[src/rtl/mlu_bootstrapper.sv]
// Boot-time loader: streams bytes into the MLU slice and lookahead ROM images, then releases N_BOOTED.
// Optional trailer checksum verification is enabled with `define MLU_BOOT_CHECKSUM_EN.
module mlu_bootstrapper #(
  parameter int SLICE_BYTES     = 4096,
  parameter int LOOKAHEAD_BYTES = 131072,
  parameter int WE_CYCLES       = 1
) (
  input  logic        CLK,
  input  logic        N_RST,
  input  logic [7:0]  IN_DATA,
  input  logic        IN_VALID,
  output logic        IN_READY,
  output logic [16:0] BOOTSTRAP_ADDR,
  output logic [7:0]  BOOTSTRAP_DATA,
  output logic        BOOTSTRAP_MLU_SLICE_N_WE,
  output logic        BOOTSTRAP_MLU_LOOKAHEAD_N_WE,
  output logic        N_BOOTED,
  output logic        ERR
);

  localparam logic [17:0] SLICE_N = 18'(SLICE_BYTES);
  localparam logic [17:0] LA_N    = 18'(LOOKAHEAD_BYTES);
  localparam int          WW      = (WE_CYCLES > 1) ? $clog2(WE_CYCLES) : 1;
  localparam logic [WW-1:0] WE_LAST = WW'(WE_CYCLES - 1);

  typedef enum logic [2:0] {
    S_INIT, S_FETCH, S_SETUP, S_STROBE, S_HOLD, S_DONE
`ifdef MLU_BOOT_CHECKSUM_EN
    , S_CHECK, S_FAIL
`endif
  } state_t;

`ifdef MLU_BOOT_CHECKSUM_EN
  localparam state_t S_END = S_CHECK;
`else
  localparam state_t S_END = S_DONE;
`endif
  // Entering S_END only releases N_BOOTED when no trailer check follows.
  localparam logic END_N_BOOTED = (S_END != S_DONE);

  state_t        r_state;
  logic          r_phase;
  logic [16:0]   r_cnt;
  logic [WW-1:0] r_we_cnt;
  logic [16:0]   r_addr;
  logic [7:0]    r_data;
  logic          r_slice_n_we;
  logic          r_la_n_we;
  logic          r_n_booted;
  logic [17:0]   w_cnt_inc;
  logic          w_phase_end;
`ifdef MLU_BOOT_CHECKSUM_EN
  logic [7:0]    r_sum;
  logic          r_err;
`endif

  assign w_cnt_inc   = {1'b0, r_cnt} + 18'd1;
  assign w_phase_end = r_phase ? (w_cnt_inc == LA_N) : (w_cnt_inc == SLICE_N);

`ifdef MLU_BOOT_CHECKSUM_EN
  assign IN_READY = (r_state == S_FETCH) || (r_state == S_CHECK);
  assign ERR      = r_err;
`else
  assign IN_READY = (r_state == S_FETCH);
  assign ERR      = 1'b0;
`endif
  assign BOOTSTRAP_ADDR               = r_addr;
  assign BOOTSTRAP_DATA               = r_data;
  assign BOOTSTRAP_MLU_SLICE_N_WE     = r_slice_n_we;
  assign BOOTSTRAP_MLU_LOOKAHEAD_N_WE = r_la_n_we;
  assign N_BOOTED                     = r_n_booted;

  // Load sequencer: fetch byte, set up address/data, strobe, hold, advance.
  always_ff @(posedge CLK or negedge N_RST) begin
    if (!N_RST) begin
      r_state      <= S_INIT;
      r_phase      <= 1'b0;
      r_cnt        <= 17'd0;
      r_we_cnt     <= '0;
      r_addr       <= 17'd0;
      r_data       <= 8'd0;
      r_slice_n_we <= 1'b1;
      r_la_n_we    <= 1'b1;
      r_n_booted   <= 1'b1;
`ifdef MLU_BOOT_CHECKSUM_EN
      r_sum        <= 8'd0;
      r_err        <= 1'b0;
`endif
    end else begin
      case (r_state)
        S_INIT: begin
          if (SLICE_N != 18'd0) begin
            r_phase <= 1'b0;
            r_state <= S_FETCH;
          end else if (LA_N != 18'd0) begin
            r_phase <= 1'b1;
            r_state <= S_FETCH;
          end else begin
            r_state    <= S_END;
            r_n_booted <= END_N_BOOTED;
          end
        end
        S_FETCH: begin
          if (IN_VALID) begin
            r_data  <= IN_DATA;
            r_addr  <= r_cnt;
            r_state <= S_SETUP;
`ifdef MLU_BOOT_CHECKSUM_EN
            r_sum   <= r_sum + IN_DATA;
`endif
          end else begin
            r_state <= S_FETCH;
          end
        end
        S_SETUP: begin
          r_we_cnt <= '0;
          r_state  <= S_STROBE;
          if (r_phase) begin
            r_la_n_we <= 1'b0;
          end else begin
            r_slice_n_we <= 1'b0;
          end
        end
        S_STROBE: begin
          if (r_we_cnt == WE_LAST) begin
            r_slice_n_we <= 1'b1;
            r_la_n_we    <= 1'b1;
            r_state      <= S_HOLD;
          end else begin
            r_we_cnt <= r_we_cnt + 1'b1;
          end
        end
        S_HOLD: begin
          if (!w_phase_end) begin
            r_cnt   <= w_cnt_inc[16:0];
            r_state <= S_FETCH;
          end else if (!r_phase && (LA_N != 18'd0)) begin
            r_phase <= 1'b1;
            r_cnt   <= 17'd0;
            r_state <= S_FETCH;
          end else begin
            r_cnt      <= w_cnt_inc[16:0];
            r_state    <= S_END;
            r_n_booted <= END_N_BOOTED;
          end
        end
`ifdef MLU_BOOT_CHECKSUM_EN
        S_CHECK: begin
          if (!IN_VALID) begin
            r_state <= S_CHECK;
          end else if (IN_DATA == r_sum) begin
            r_state    <= S_DONE;
            r_n_booted <= 1'b0;
          end else begin
            r_state <= S_FAIL;
            r_err   <= 1'b1;
          end
        end
        S_FAIL:  r_state <= S_FAIL;
`endif
        S_DONE:  r_state <= S_DONE;
        default: r_state <= S_INIT;
      endcase
    end
  end

endmodule

[config.mk]
export PLATFORM = ihp-sg13g2
export DESIGN_NAME = mlu_bootstrapper
export DESIGN_NICKNAME = d
export VERILOG_FILES = /design/src/rtl/mlu_bootstrapper.sv
export SDC_FILE = /design/constraint.sdc
export NUM_CORES = 1
export LEC_CHECK = 0
export ABC_AREA = 1
export BUFFER_PORTS_ARGS = -buffer_cell sg13g2_buf_2
export CAP_MARGIN = 20
export CORE_AREA = 20 20 103 106
export DETAILED_ROUTE_END_ITERATION = 10
export DIE_AREA = 0 0 123 126
export PLACE_DENSITY = 0.84
export SLEW_MARGIN = 20
export SYNTH_ARGS = -nofsm -noshare
export SYNTH_HDL_FRONTEND = slang
export SYNTH_SLANG_ARGS = --single-unit
[constraint.sdc]
create_clock -name CLK -period 4 [get_ports CLK]
set_clock_uncertainty 0.1 [all_clocks]
set_input_delay 0.2 -clock CLK [delete_from_list [all_inputs] [get_ports CLK]]
set_output_delay 0.2 -clock CLK [all_outputs]
set_load 0.02 [all_outputs]
=== Word level (Yosys, flattened, before mapping) ===
Index checks and enable logic that the tools add are counted.
W data, S select, Z words.

* Register bits: 50
* Latch bits: 0
* Bits in writable memories: 0
* ROM bits: 0
* Input bits: 11
* Output and inout port bits: 30
* Logic and storage cells: 47
* Memories kept: 0

* $add $sub $neg: 2
* Multipliers: 0
* Div/mod/pow operators: 0
* Magnitude comparators: 0
* Equal/unequal tests: 11
* Shift operators: 0
* Mux-type cells: 17
* Bitwise gates (word level): 0
* Reductions and logical operators: 8

{| class="wikitable"
|+ Operators by type and width
! operator !! count
|-
| $mux W17 || 2
|-
| $add A17 B1 Y18 const B || 1
|-
| $eq A18 B13 Y1 const B || 1
|-
| $eq A18 B18 Y1 const B || 1
|-
| $pmux W3 S6 || 1
|-
| $mux W3 || 3
|-
| $reduce_and A3 Y1 || 3
|-
| $ne A2 B2 Y1 const B || 4
|-
| $pmux W1 S2 || 4
|-
| $eq A3 B2 Y1 const B || 2
|-
| $eq A3 B3 Y1 const B || 2
|-
| $mux W1 || 6
|-
| $reduce_and A2 Y1 || 2
|-
| $reduce_bool A2 Y1 || 2
|-
| $eq A3 B1 Y1 const B || 1
|-
| $logic_not A3 Y1 || 1
|-
| $mux W2 || 1
|-
| $add A1 B1 Y1 const B || 1
|}

=== Depth between registers and ports, before layout ===
Gate-level depths: netlist (run 1).

* Word-level depth: 5
* Mapped depth: 12
* Mapped depth without buffers: 12

=== Worst setup path before layout (run 1) ===
OpenSTA, ideal clock, no wires.

* Kind: reg2reg
* Start point: register r_state[1]
* End point: register r_cnt[11]
* Library setup time: 123 ps
* Arrival: 1097 ps
* Data required time: 3777 ps
* Setup slack: 2680 ps
* Stages on the path, launching flop included: 11
* Path buffers: 0
* Clock period less this slack: 1320 ps
* Cell sequence: dfrbpq_1 > nor2_2 > nand2_2 > inv_2 > nand3_1 > nor3_2 > nand2_2 > nor2_2 > nand2_2 > nor2_2 > xor2_1

* Word-level cells in the longest chain between the ends: 1

{| class="wikitable"
|+ RTL lines
! what !! RTL line !! RTL
|-
| start, declared || 41 || <nowiki>state_t r_state;</nowiki>
|-
| start signal, assigned || 76 || <nowiki>r_state <= S_INIT;</nowiki>
|-
| start signal, assigned || 94 || <nowiki>r_state <= S_FETCH;</nowiki>
|-
| start signal, assigned || 97 || <nowiki>r_state <= S_FETCH;</nowiki>
|-
| $eq A3 B3 Y1 || 90 || <nowiki>case (r_state)</nowiki>
|-
| end signal, assigned || 135 || <nowiki>r_cnt <= w_cnt_inc[16:0];</nowiki>
|-
| end signal, assigned || 142 || <nowiki>r_cnt <= w_cnt_inc[16:0];</nowiki>
|-
| end, declared || 43 || <nowiki>logic [16:0] r_cnt;</nowiki>
|}

No other way between the ends.
A chain may end at the register's enable or synchronous reset.

=== Final worst setup path (run 1) ===
Ends and elaborated chain as after synthesis.

==> qor.yml, run 1 <==
outcome:
  status: "completed"
placed_design:
  dp_slack_ns: 2.49
  postPlaceCellArea_um2: 4300
  place_hpwl_um: 4650
  gp_congestion: 0.493
  port_buffers: 39
final_layout:
  seqCellArea_um2: 2400
  diodes: 0
  area_growth_pct: 14.5
  fillers: 339
  multi_input_area_um2: 1330
  nNetsFinal: 281
  design_area_um2: 4470
  drive_above_1_share_pct: 20.4
sta:
  hold_viol_final: 0
  setup_slack_ns: 2.47
  tightest_slew_ns: 0.220
  drv_fanout: 0
  final_max_slew_viol_count: 0
  fin_crit_sh_pct: 38.2
  period_minus_slack_ns: 1.53
  finalSetupViolCount: 0
  fin_setup_tns_ns: 0
  maxSlewHeadroom_pct: 91.2
  timing.fmax_mhz: 654
  rsz0062_at_grt: "false"
logic_synthesis:
  ys_ff_latch: 49
  postSynthCellCount: 214
  syn_nets: 225
  netlist_area_um2: 3900
  ys_seq_area_share_pct: 61.6
  ys_types: 20
  synthFlopType: "dfrbpq_1"
  avgSynthCellArea_um2: 18.2
  synth_warnings: 1
grt:
  grt_usage_pct: 5.53
  grt_pass1_vias: 1593
  antenna_found_initial: 0
  grt_max_degree: 9
  grt_pass1_wl_um: 9580
  overflow: 0
floorplanning:
  dieArea_um2: 15500
  dieWidth_um: 123
  num_rows: 22
  tap_cells: 0
  start_util_pct: 56.8
  core_um2: 6870
  num_io_pins: 41
  die_y_um: 126
route:
  dr.pass1.iters: 4
  drt_iter0_drc: 64
  drt-wirelength-per-cell_um: 21.4
  routed_via_density: 5.65
  num_vias: 1553
  drc: 0
  ant_nets: 0
  drt-total-wl_um: 5870
clock_network:
  root_buffer: "buf_4"
  clk_pin_slew_ns: 0.05
  ctsHoldBuffers: 0
  post-cts-setup-buffers: 0
  cts_num_sinks: 49
  cts_tree: "done"
  cts_buffer_depth: 2
  numCtsBuffers: 9
  clock_latency_ns: 0.23
  h-tree-depth: 3
  ctsResizeCount: 0
worst_setup_path:
  crit_fanout: 8
  critPathMaxStageDelay_ns: 0.24
  critPathKind: "flop to flop"
  path_cells: "nor2_2 > nand2_2 > inv_2 > nand3_1 > nor3_2 > nand2_2 > nor2_2 > nand2_2 > nor2_2 > xor2_1"
  slowest_stage: "dfrbpq_1"
  cp-start-kind: "flop"
  end_kind: "flop"
  path_buf_inv: 1
  critical_path.top_delay_family: "simple AND/OR/NAND/NOR gates"
  required_ns: 4.01
  worstPathArrival_ns: 1.54
flow_run:
  cap_violations: 0
pwr:
  p_leak_nw: 174
  ir_drop_v: 0.00240
  power.total_mw: 1.37
  pwr_density_cell_nw_per_um2: 307
hold_path:
  hp-class: "input pin to flop"
cells by family (layout without fill, tap and decap cells):
kind of cell,count (synthesis),count (layout),share of synthesized area (%)
and+or+nand+nor,87,87,18.5
DFF,49,49,61.6
AOI/OAI and AO/OA,28,28,6.51
buffers and inverters,28,89,4.23
muxes,13,13,6.05
xor gates and xnor gates,8,8,2.98
other,1,1,0.186
metrics by stage:
| step | std cells | hold slack, ns | util (%) |
|---|---|---|---|
| floorplan | 214 | 0.170 | - |
| global placement | 259 | 0.178 | 62.6 |
| detailed placement | 259 | 0.182 | 62.6 |
| CTS | 275 | 0.0514 | 65.0 |
| global route | 275 | 0.0357 | 65.0 |
| finish | 275 | 0.0620 | 65.0 |
final cells by class:
type                       instances  area share, %
sequential                        49           53.8
multi-input combinational        136           29.7
timing repair buffer              51           9.87
clock buffer                       9           2.93
inverter                          22           2.72
clock inverter                     7          0.853
tie                                1          0.163
cell usage after synthesis (all sizes together), types with 4 or more instances:
master,number,area share [%]
nor3,6,1.6
a21oi,9,2.1
xnor2,7,2.6
dfrbpq,49,62
nor2b,6,1.4
nor2,17,3.4
buf,6,1.1
mux2,13,6.0
nand2,43,8.3
inv,22,3.1
nand4,4,1.1
nand3,10,2.3
o21ai,19,4.4
flip-flops by register name, indices dropped and copies added (netlist names):
| signal | count |
|---|---|
| r_state | 3 |
| r_phase | 1 |
| BOOTSTRAP_MLU_LOOKAHEAD_N_WE | 1 |
| BOOTSTRAP_MLU_SLICE_N_WE | 1 |
| N_BOOTED | 1 |
| r_cnt | 17 |
| BOOTSTRAP_DATA | 8 |
| BOOTSTRAP_ADDR | 17 |
per-layer routing:
| layer | part of all wire [%] | track usage [%] | wire (um) |
|---|---|---|---|
| Metal3 | 44 | 8.52 | 2560 |
| Metal4 | 1.9 | 0 | 113 |
| Metal2 | 54 | 14.4 | 3200 |
| Metal5 | 0 | 0 | 0 |
cells in the final DEF, fill, tap and decap left out, types with 9 or more instances in the layout:
master and n:
inv_1 28, nand2_1 40, dfrbpq_1 49, nor2_1 14, nand3_1 10, a21oi_1 9, buf_4 9, buf_2 39
mux2_1 13, o21ai_1 19, buf_1 12
power by group:
group          switching (mW)  internal, mW
logic                   0.169         0.127
clock network           0.105        0.0881
registers              0.0494         0.831
total                   0.324          1.05
path summary, 6_finish.rpt:
check                                   from           endpoint  slack [ns]  cells after the start
min reg2reg                BOOTSTRAP_ADDR[3]  BOOTSTRAP_ADDR[3]        0.19                      2
max reg2reg                       r_state[1]          r_cnt[11]        2.47                     10
max in group asynchronous              N_RST           r_cnt[6]        2.95                      4
min in group asynchronous              N_RST  BOOTSTRAP_DATA[1]        0.10                      1
max                               r_state[1]          r_cnt[11]        2.47                     10
min                               IN_DATA[5]  BOOTSTRAP_DATA[5]        0.06                      2
Note: power is estimated with default switching activity, not from simulation.
==> inputs of run 2 (changes only) <==
--- a/config.mk
+++ b/config.mk
@@ -5,13 +5,13 @@
 export SDC_FILE = /design/constraint.sdc
 export NUM_CORES = 1
 export LEC_CHECK = 0
-export ABC_AREA = 1
+export ABC_AREA = 0
 export BUFFER_PORTS_ARGS = -buffer_cell sg13g2_buf_2
 export CAP_MARGIN = 20
-export CORE_AREA = 20 20 103 106
+export CORE_AREA = 20 20 105 108
 export DETAILED_ROUTE_END_ITERATION = 10
-export DIE_AREA = 0 0 123 126
-export PLACE_DENSITY = 0.84
+export DIE_AREA = 0 0 125 128
+export PLACE_DENSITY = 0.79
 export SLEW_MARGIN = 20
 export SYNTH_ARGS = -nofsm -noshare
 export SYNTH_HDL_FRONTEND = slang
==> constraint.sdc (replaced) <==
create_clock -name CLK -period 1.52 [get_ports CLK]
set_clock_uncertainty 0.1 [all_clocks]
set_input_delay 0.076 -clock CLK [delete_from_list [all_inputs] [get_ports CLK]]
set_output_delay 0.076 -clock CLK [all_outputs]
set_load 0.02 [all_outputs]
==> run 2 against run 1 <==
Compared with the run above: register-to-register slack worse by 2.3 ns; combinational power up 140%; first-iteration DRC count up 14%; core utilization down 0.63 points; setup slack worse by 2.3 ns; power up 150%; global-route usage up 0.27 points; fmax up 13%; critical path depth down 6; largest cell class unchanged.
==> qor.yml, run 2 <==
logic_synthesis:
  postSynthCellCount: 165
  synth_compound_area_share_pct: 2.16
  ys_ff_latch: 49
  yosys.area_share.simple_pct: 13.7
  synthFlopType: "dfrbpq_1"
  synth_warnings: 1
  synthMuxAreaShare_pct: 12.1
  synthTopCellsByArea: "dfrbpq_1, mux2_1, xnor2_1"
  avgSynthCellArea_um2: 22.9
  yosys.area.top_type_share_pct: 63.6
  synth_comb_area_leader: "simple AND/OR/NAND/NOR gates"
  yosysMostFrequentCell: "dfrbpq_1"
  ys_types: 28
  ys_seq_area_share_pct: 63.6
  netlist_area_um2: 3770
  synth_top_cell_by_area: "dfrbpq_1"
  syn_nets: 176
  yosys.area_share.xor_xnor_pct: 6.16
  yosys-top-cells-count: "dfrbpq_1, mux2_1, xnor2_1"
floorplanning:
  die_y_um: 128
  dieWidth_um: 125
  start_util_pct: 53.7
  num_io_pins: 41
  num_rows: 22
  core_um2: 7030
  dieArea_um2: 16000
  tap_cells: 0
clock_network:
  cts_buffer_depth: 2
  clk_pin_slew_ns: 0.05
  numCtsBuffers: 9
  ctsHoldBuffers: 10
  root_buffer: "buf_4"
  clock_latency_ns: 0.23
  post-cts-setup-buffers: 0
  cts_num_sinks: 49
  ctsResizeCount: 0
  h-tree-depth: 3
  cts_tree: "done"
final_layout:
  fin_util_pct: 64.4
  drive_above_1_share_pct: 23.8
  final_cell_mix: "dfrbpq_1, buf_2, mux2_1"
  fillers: 337
  fin_cells: 239
  layout_commonest_cell: "dfrbpq_1"
  diodes: 0
  nNetsFinal: 245
  area_growth_pct: 20.0
flow_run:
  cap_violations: 0
route:
  drt-total-wl_um: 6380
  dr.pass1.iters: 4
  wl_metal4_um: 58
  num_vias: 1445
  routed_via_density: 6.05
  ant_nets: 0
  drt-wirelength-per-cell_um: 26.7
  metal3_length_um: 2590
  wl_metal2_um: 3730
  drt_iter0_drc: 73
  drc: 0
grt:
  grt_pass1_vias: 1574
  grt_pass1_wl_um: 10200
  metal2_usage_pct: 16.5
  grt_use_metal3_pct: 7.92
  antenna_found_initial: 0
  use_metal4_pct: 0
  grt_usage_pct: 5.80
  busiest_layer: "Metal2"
  overflow: 0
  grt_max_degree: 9
placed_design:
  dp_slack_ns: 0.196
  port_buffers: 39
  gp_congestion: 0.528
  placed_cells_incl_taps: 213
  place_hpwl_um: 4870
worst_setup_path:
  end_kind: "flop"
  cp-start-kind: "flop"
  crit_fanout: 7
  critPathKind: "flop to flop"
  r2r_cells: 4
  required_ns: 1.54
  worstPathArrival_ns: 1.36
sta:
  tightest_slew_ns: 0.299
  final_max_slew_viol_count: 0
  drv_fanout: 0
  maxSlewHeadroom_pct: 88.1
  fin_crit_sh_pct: 88.7
  finalSetupViolCount: 0
  setup_slack_ns: 0.172
  rsz0062_at_grt: "false"
  hold_viol_final: 0
  fin_setup_tns_ns: 0
  period_minus_slack_ns: 1.35
  timing.fmax_mhz: 742
hold_path:
  worstHoldPathCells: 2
  hp-class: "flop to flop"
pwr:
  ir_drop_v: 0.00629
  p_leak_nw: 184
  pwr_density_cell_nw_per_um2: 753
outcome:
  status: "completed"
[run 2: changes by cell type in the layout (fill, tap and decap cells not counted), moves of 5 or more]
cell	change
a21oi_1	-7
dlygate4sd3_1	+10
inv_1	-14
mux2_1	+11
nand2_1	-29
nand4_1	+5
nor2b_1	-5
o21ai_1	-17
xnor2_1	+6
[run 2: cell type report]
class	instances	area, um2	area share, %
sequential	49	2400	53.0
clock buffer	9	131	2.89
multi-input combinational	103	1280	28.4
timing repair buffer	63	626	13.8
clock inverter	7	38.1	0.842
inverter	7	38.1	0.842
tie	1	7.26	0.160
[run 2: kinds of logic (layout without fill, tap and decap cells)]
logic type,count (synthesis),count (layout)
and+or+nand+nor,54,54
DFF,49,49
other,1,1
buffers and inverters,12,86
xor gates and xnor gates,16,16
AOI/OAI and AO/OA,8,8
muxes,25,25
[run 2: worst paths after layout]
kind / slack, ns / endpoint / start
setup reg to reg: 0.17 / r_cnt[16] / r_cnt[0]
setup / recovery: 0.17 / r_cnt[16] / r_cnt[0]
min in group asynchronous: 0.35 / BOOTSTRAP_DATA[7] / N_RST
max in group asynchronous: 0.52 / r_cnt[6] / N_RST
hold / removal: 0.19 / N_BOOTED / N_BOOTED
hold reg to reg: 0.19 / N_BOOTED / N_BOOTED
[run 2: report_power, final]
part	internal [mW]	total [mW]	switching, mW
logic	0.350	0.703	0.353
registers	2.07	2.19	0.121
clock network	0.232	0.513	0.281
total	2.65	3.41	0.755
[run 2: metrics by stage]
step	cell area (um2)	power, mW	hold slack [ns]
6_report	4530	3.41	0.193
5_1_grt	4530	3.54	0.210
4_1_cts	4530	3.43	0.195
3_5_place_dp	4190	2.90	0.169
3_3_place_gp	4190	2.87	0.168
2_1_floorplan	3770	2.64	0.0730
[run 2: worst max-delay path: stages (launching register included)]
cell and delay (ns):
dfrbpq_1 0.26, nand4_1 0.25, nor4_2 0.32, nand4_1 0.19
xnor2_1 0.11
[run 2: routing by layer]
layer	up-vias	share of wire, %
Metal3	14	41
Metal4	0	0.91
Metal5	-	0
Metal2	675	58
Metal1	756	-
==> inputs of run 3 (changes only) <==
==> constraint.sdc (replaced) <==
create_clock -name CLK -period 1.52 [get_ports CLK]
set_clock_uncertainty 0.1 [all_clocks]
set_input_delay 0.152 -clock CLK [delete_from_list [all_inputs] [get_ports CLK]]
set_output_delay 0.152 -clock CLK [all_outputs]
set_load 0.02 [all_outputs]
==> run 3 against run 2 <==
Compared with the run above: first-iteration DRC count is 12% lower; register-to-register slack worse by 0.05 ns; largest power group unchanged; sequential share of layout area is 1.2 points higher.
==> qor.yml, run 3 (synthesis gave the netlist of run 2 again) <==
worst_setup_path:
  cp-start-kind: "flop"
  required_ns: 1.53
  worstPathArrival_ns: 1.41
  critPathKind: "flop to flop"
  path_common_cell: "nand4_1"
  path_cells: "nand4_1 > nor4_2 > nand4_1 > xnor2_1"
  critPathMaxStageDelay_ns: 0.33
  end_kind: "flop"
  slowest_stage: "nor4_2"
  crit_fanout: 7
floorplanning:
  num_io_pins: 41
  num_rows: 22
  dieArea_um2: 16000
  core_um2: 7030
  dieWidth_um: 125
  tap_cells: 0
  die_y_um: 128
  start_util_pct: 53.7
grt:
  grt_pass1_wl_um: 9780
  overflow: 0
  antenna_found_initial: 0
  grt_pass1_vias: 1502
  grt_usage_pct: 5.61
  grt_max_degree: 9
flow_run:
  cap_violations: 0
pwr:
  power_frac_comb_pct: 20.4
  pwr_density_cell_nw_per_um2: 763
  p_leak_nw: 189
  ir_drop_v: 0.00475
  power_frac_seq_pct: 64.6
  p_sw_share_pct: 21.7
  clock_power_share_pct: 15.0
  p_sw_mw: 0.734
  p_int_mw: 2.64
sta:
  final_max_slew_viol_count: 0
  hold_viol_final: 0
  period_minus_slack_ns: 1.40
  timing.fmax_mhz: 715
  drv_fanout: 0
  maxSlewHeadroom_pct: 88.0
  setup_slack_ns: 0.122
  finalSetupViolCount: 0
  timing.hold.ws_ns: 0.0171
  fin_setup_tns_ns: 0
  tightest_slew_ns: 0.301
  rsz0062_at_grt: "false"
  fin_crit_sh_pct: 91.9
clock_network:
  cts_num_sinks: 49
  cts_buffer_depth: 2
  numCtsBuffers: 9
  root_buffer: "buf_4"
  ctsHoldBuffers: 2
  post-cts-setup-buffers: 0
  cts_tree: "done"
  clk_pin_slew_ns: 0.05
  ctsResizeCount: 0
  clock_latency_ns: 0.23
  h-tree-depth: 3
placed_design:
  place_hpwl_um: 4770
  gp_congestion: 0.525
  port_buffers: 39
  dp_slack_ns: 0.139
route:
  dr.pass1.iters: 4
  num_vias: 1403
  routed_via_density: 6.02
  drt-total-wl_um: 6200
  drc: 0
  drt_iter0_drc: 64
  drt-wirelength-per-cell_um: 26.6
  ant_nets: 0
final_layout:
  nNetsFinal: 239
  area_growth_pct: 17.4
  final_cell_mix: "dfrbpq_1, buf_2, mux2_1"
  diodes: 0
  layout_commonest_cell: "dfrbpq_1"
  drive_above_1_share_pct: 24.9
outcome:
  status: "completed"
hold_path:
  hp-class: "input pin to flop"
-- run 3: per-layer routing --
metal | global-route usage (%) | wire [um] | vias to the layer above
Metal5 | 0 | 0 | -
Metal2 | 14.9 | 3480 | 645
Metal1 | - | - | 744
Metal3 | 8.46 | 2620 | 14
Metal4 | 0 | 99 | 0
-- run 3: cell type report --
class / instances / area (um2)
fill: 338 / 2600
sequential: 49 / 2400
clock buffer: 9 / 131
multi-input combinational: 103 / 1280
tie: 1 / 7.26
inverter: 7 / 38.1
timing repair buffer: 57 / 530
clock inverter: 7 / 38.1
-- run 3: final timing paths --
kind	start	endpoint	slack, ns	cells after the start
min	IN_DATA[0]	BOOTSTRAP_DATA[0]	0.02	2
max reg2reg	r_cnt[0]	r_cnt[16]	0.12	4
min reg2reg	r_cnt[10]	r_cnt[10]	0.20	1
max	r_cnt[0]	r_cnt[16]	0.12	4
max in group asynchronous	N_RST	r_cnt[8]	0.82	3
min in group asynchronous	N_RST	r_cnt[10]	0.04	1
-- run 3: power by group through the flow --
stage          sequential (mW)  clock (mW)  combinational (mW)
6_report                  2.18       0.506               0.689
5_1_grt                   2.20       0.564               0.747
4_1_cts                   2.18       0.524               0.700
3_5_place_dp              2.21           0               0.691
3_3_place_gp              2.19           0               0.679
2_1_floorplan             2.26           0               0.376
-- run 3: metrics by stage --
| stage | total power [mW] | area (um2) | utilization (%) | cells |
|---|---|---|---|---|
| 6_report | 3.38 | 4430 | 63.0 | 233 |
| 3_3_place_gp | 2.87 | 4190 | 59.7 | 213 |
| 2_1_floorplan | 2.64 | 3770 | - | 165 |
| 4_1_cts | 3.41 | 4400 | 62.6 | 231 |
| 3_5_place_dp | 2.90 | 4190 | 59.7 | 213 |
| 5_1_grt | 3.51 | 4430 | 63.0 | 233 |
-- run 3: worst max-delay path: cells and delay by family (launching register included) --
family | cells | cell delay (ns)
xor+xnor | 1 | 0.12
flops | 1 | 0.26
simple gates | 3 | 0.82
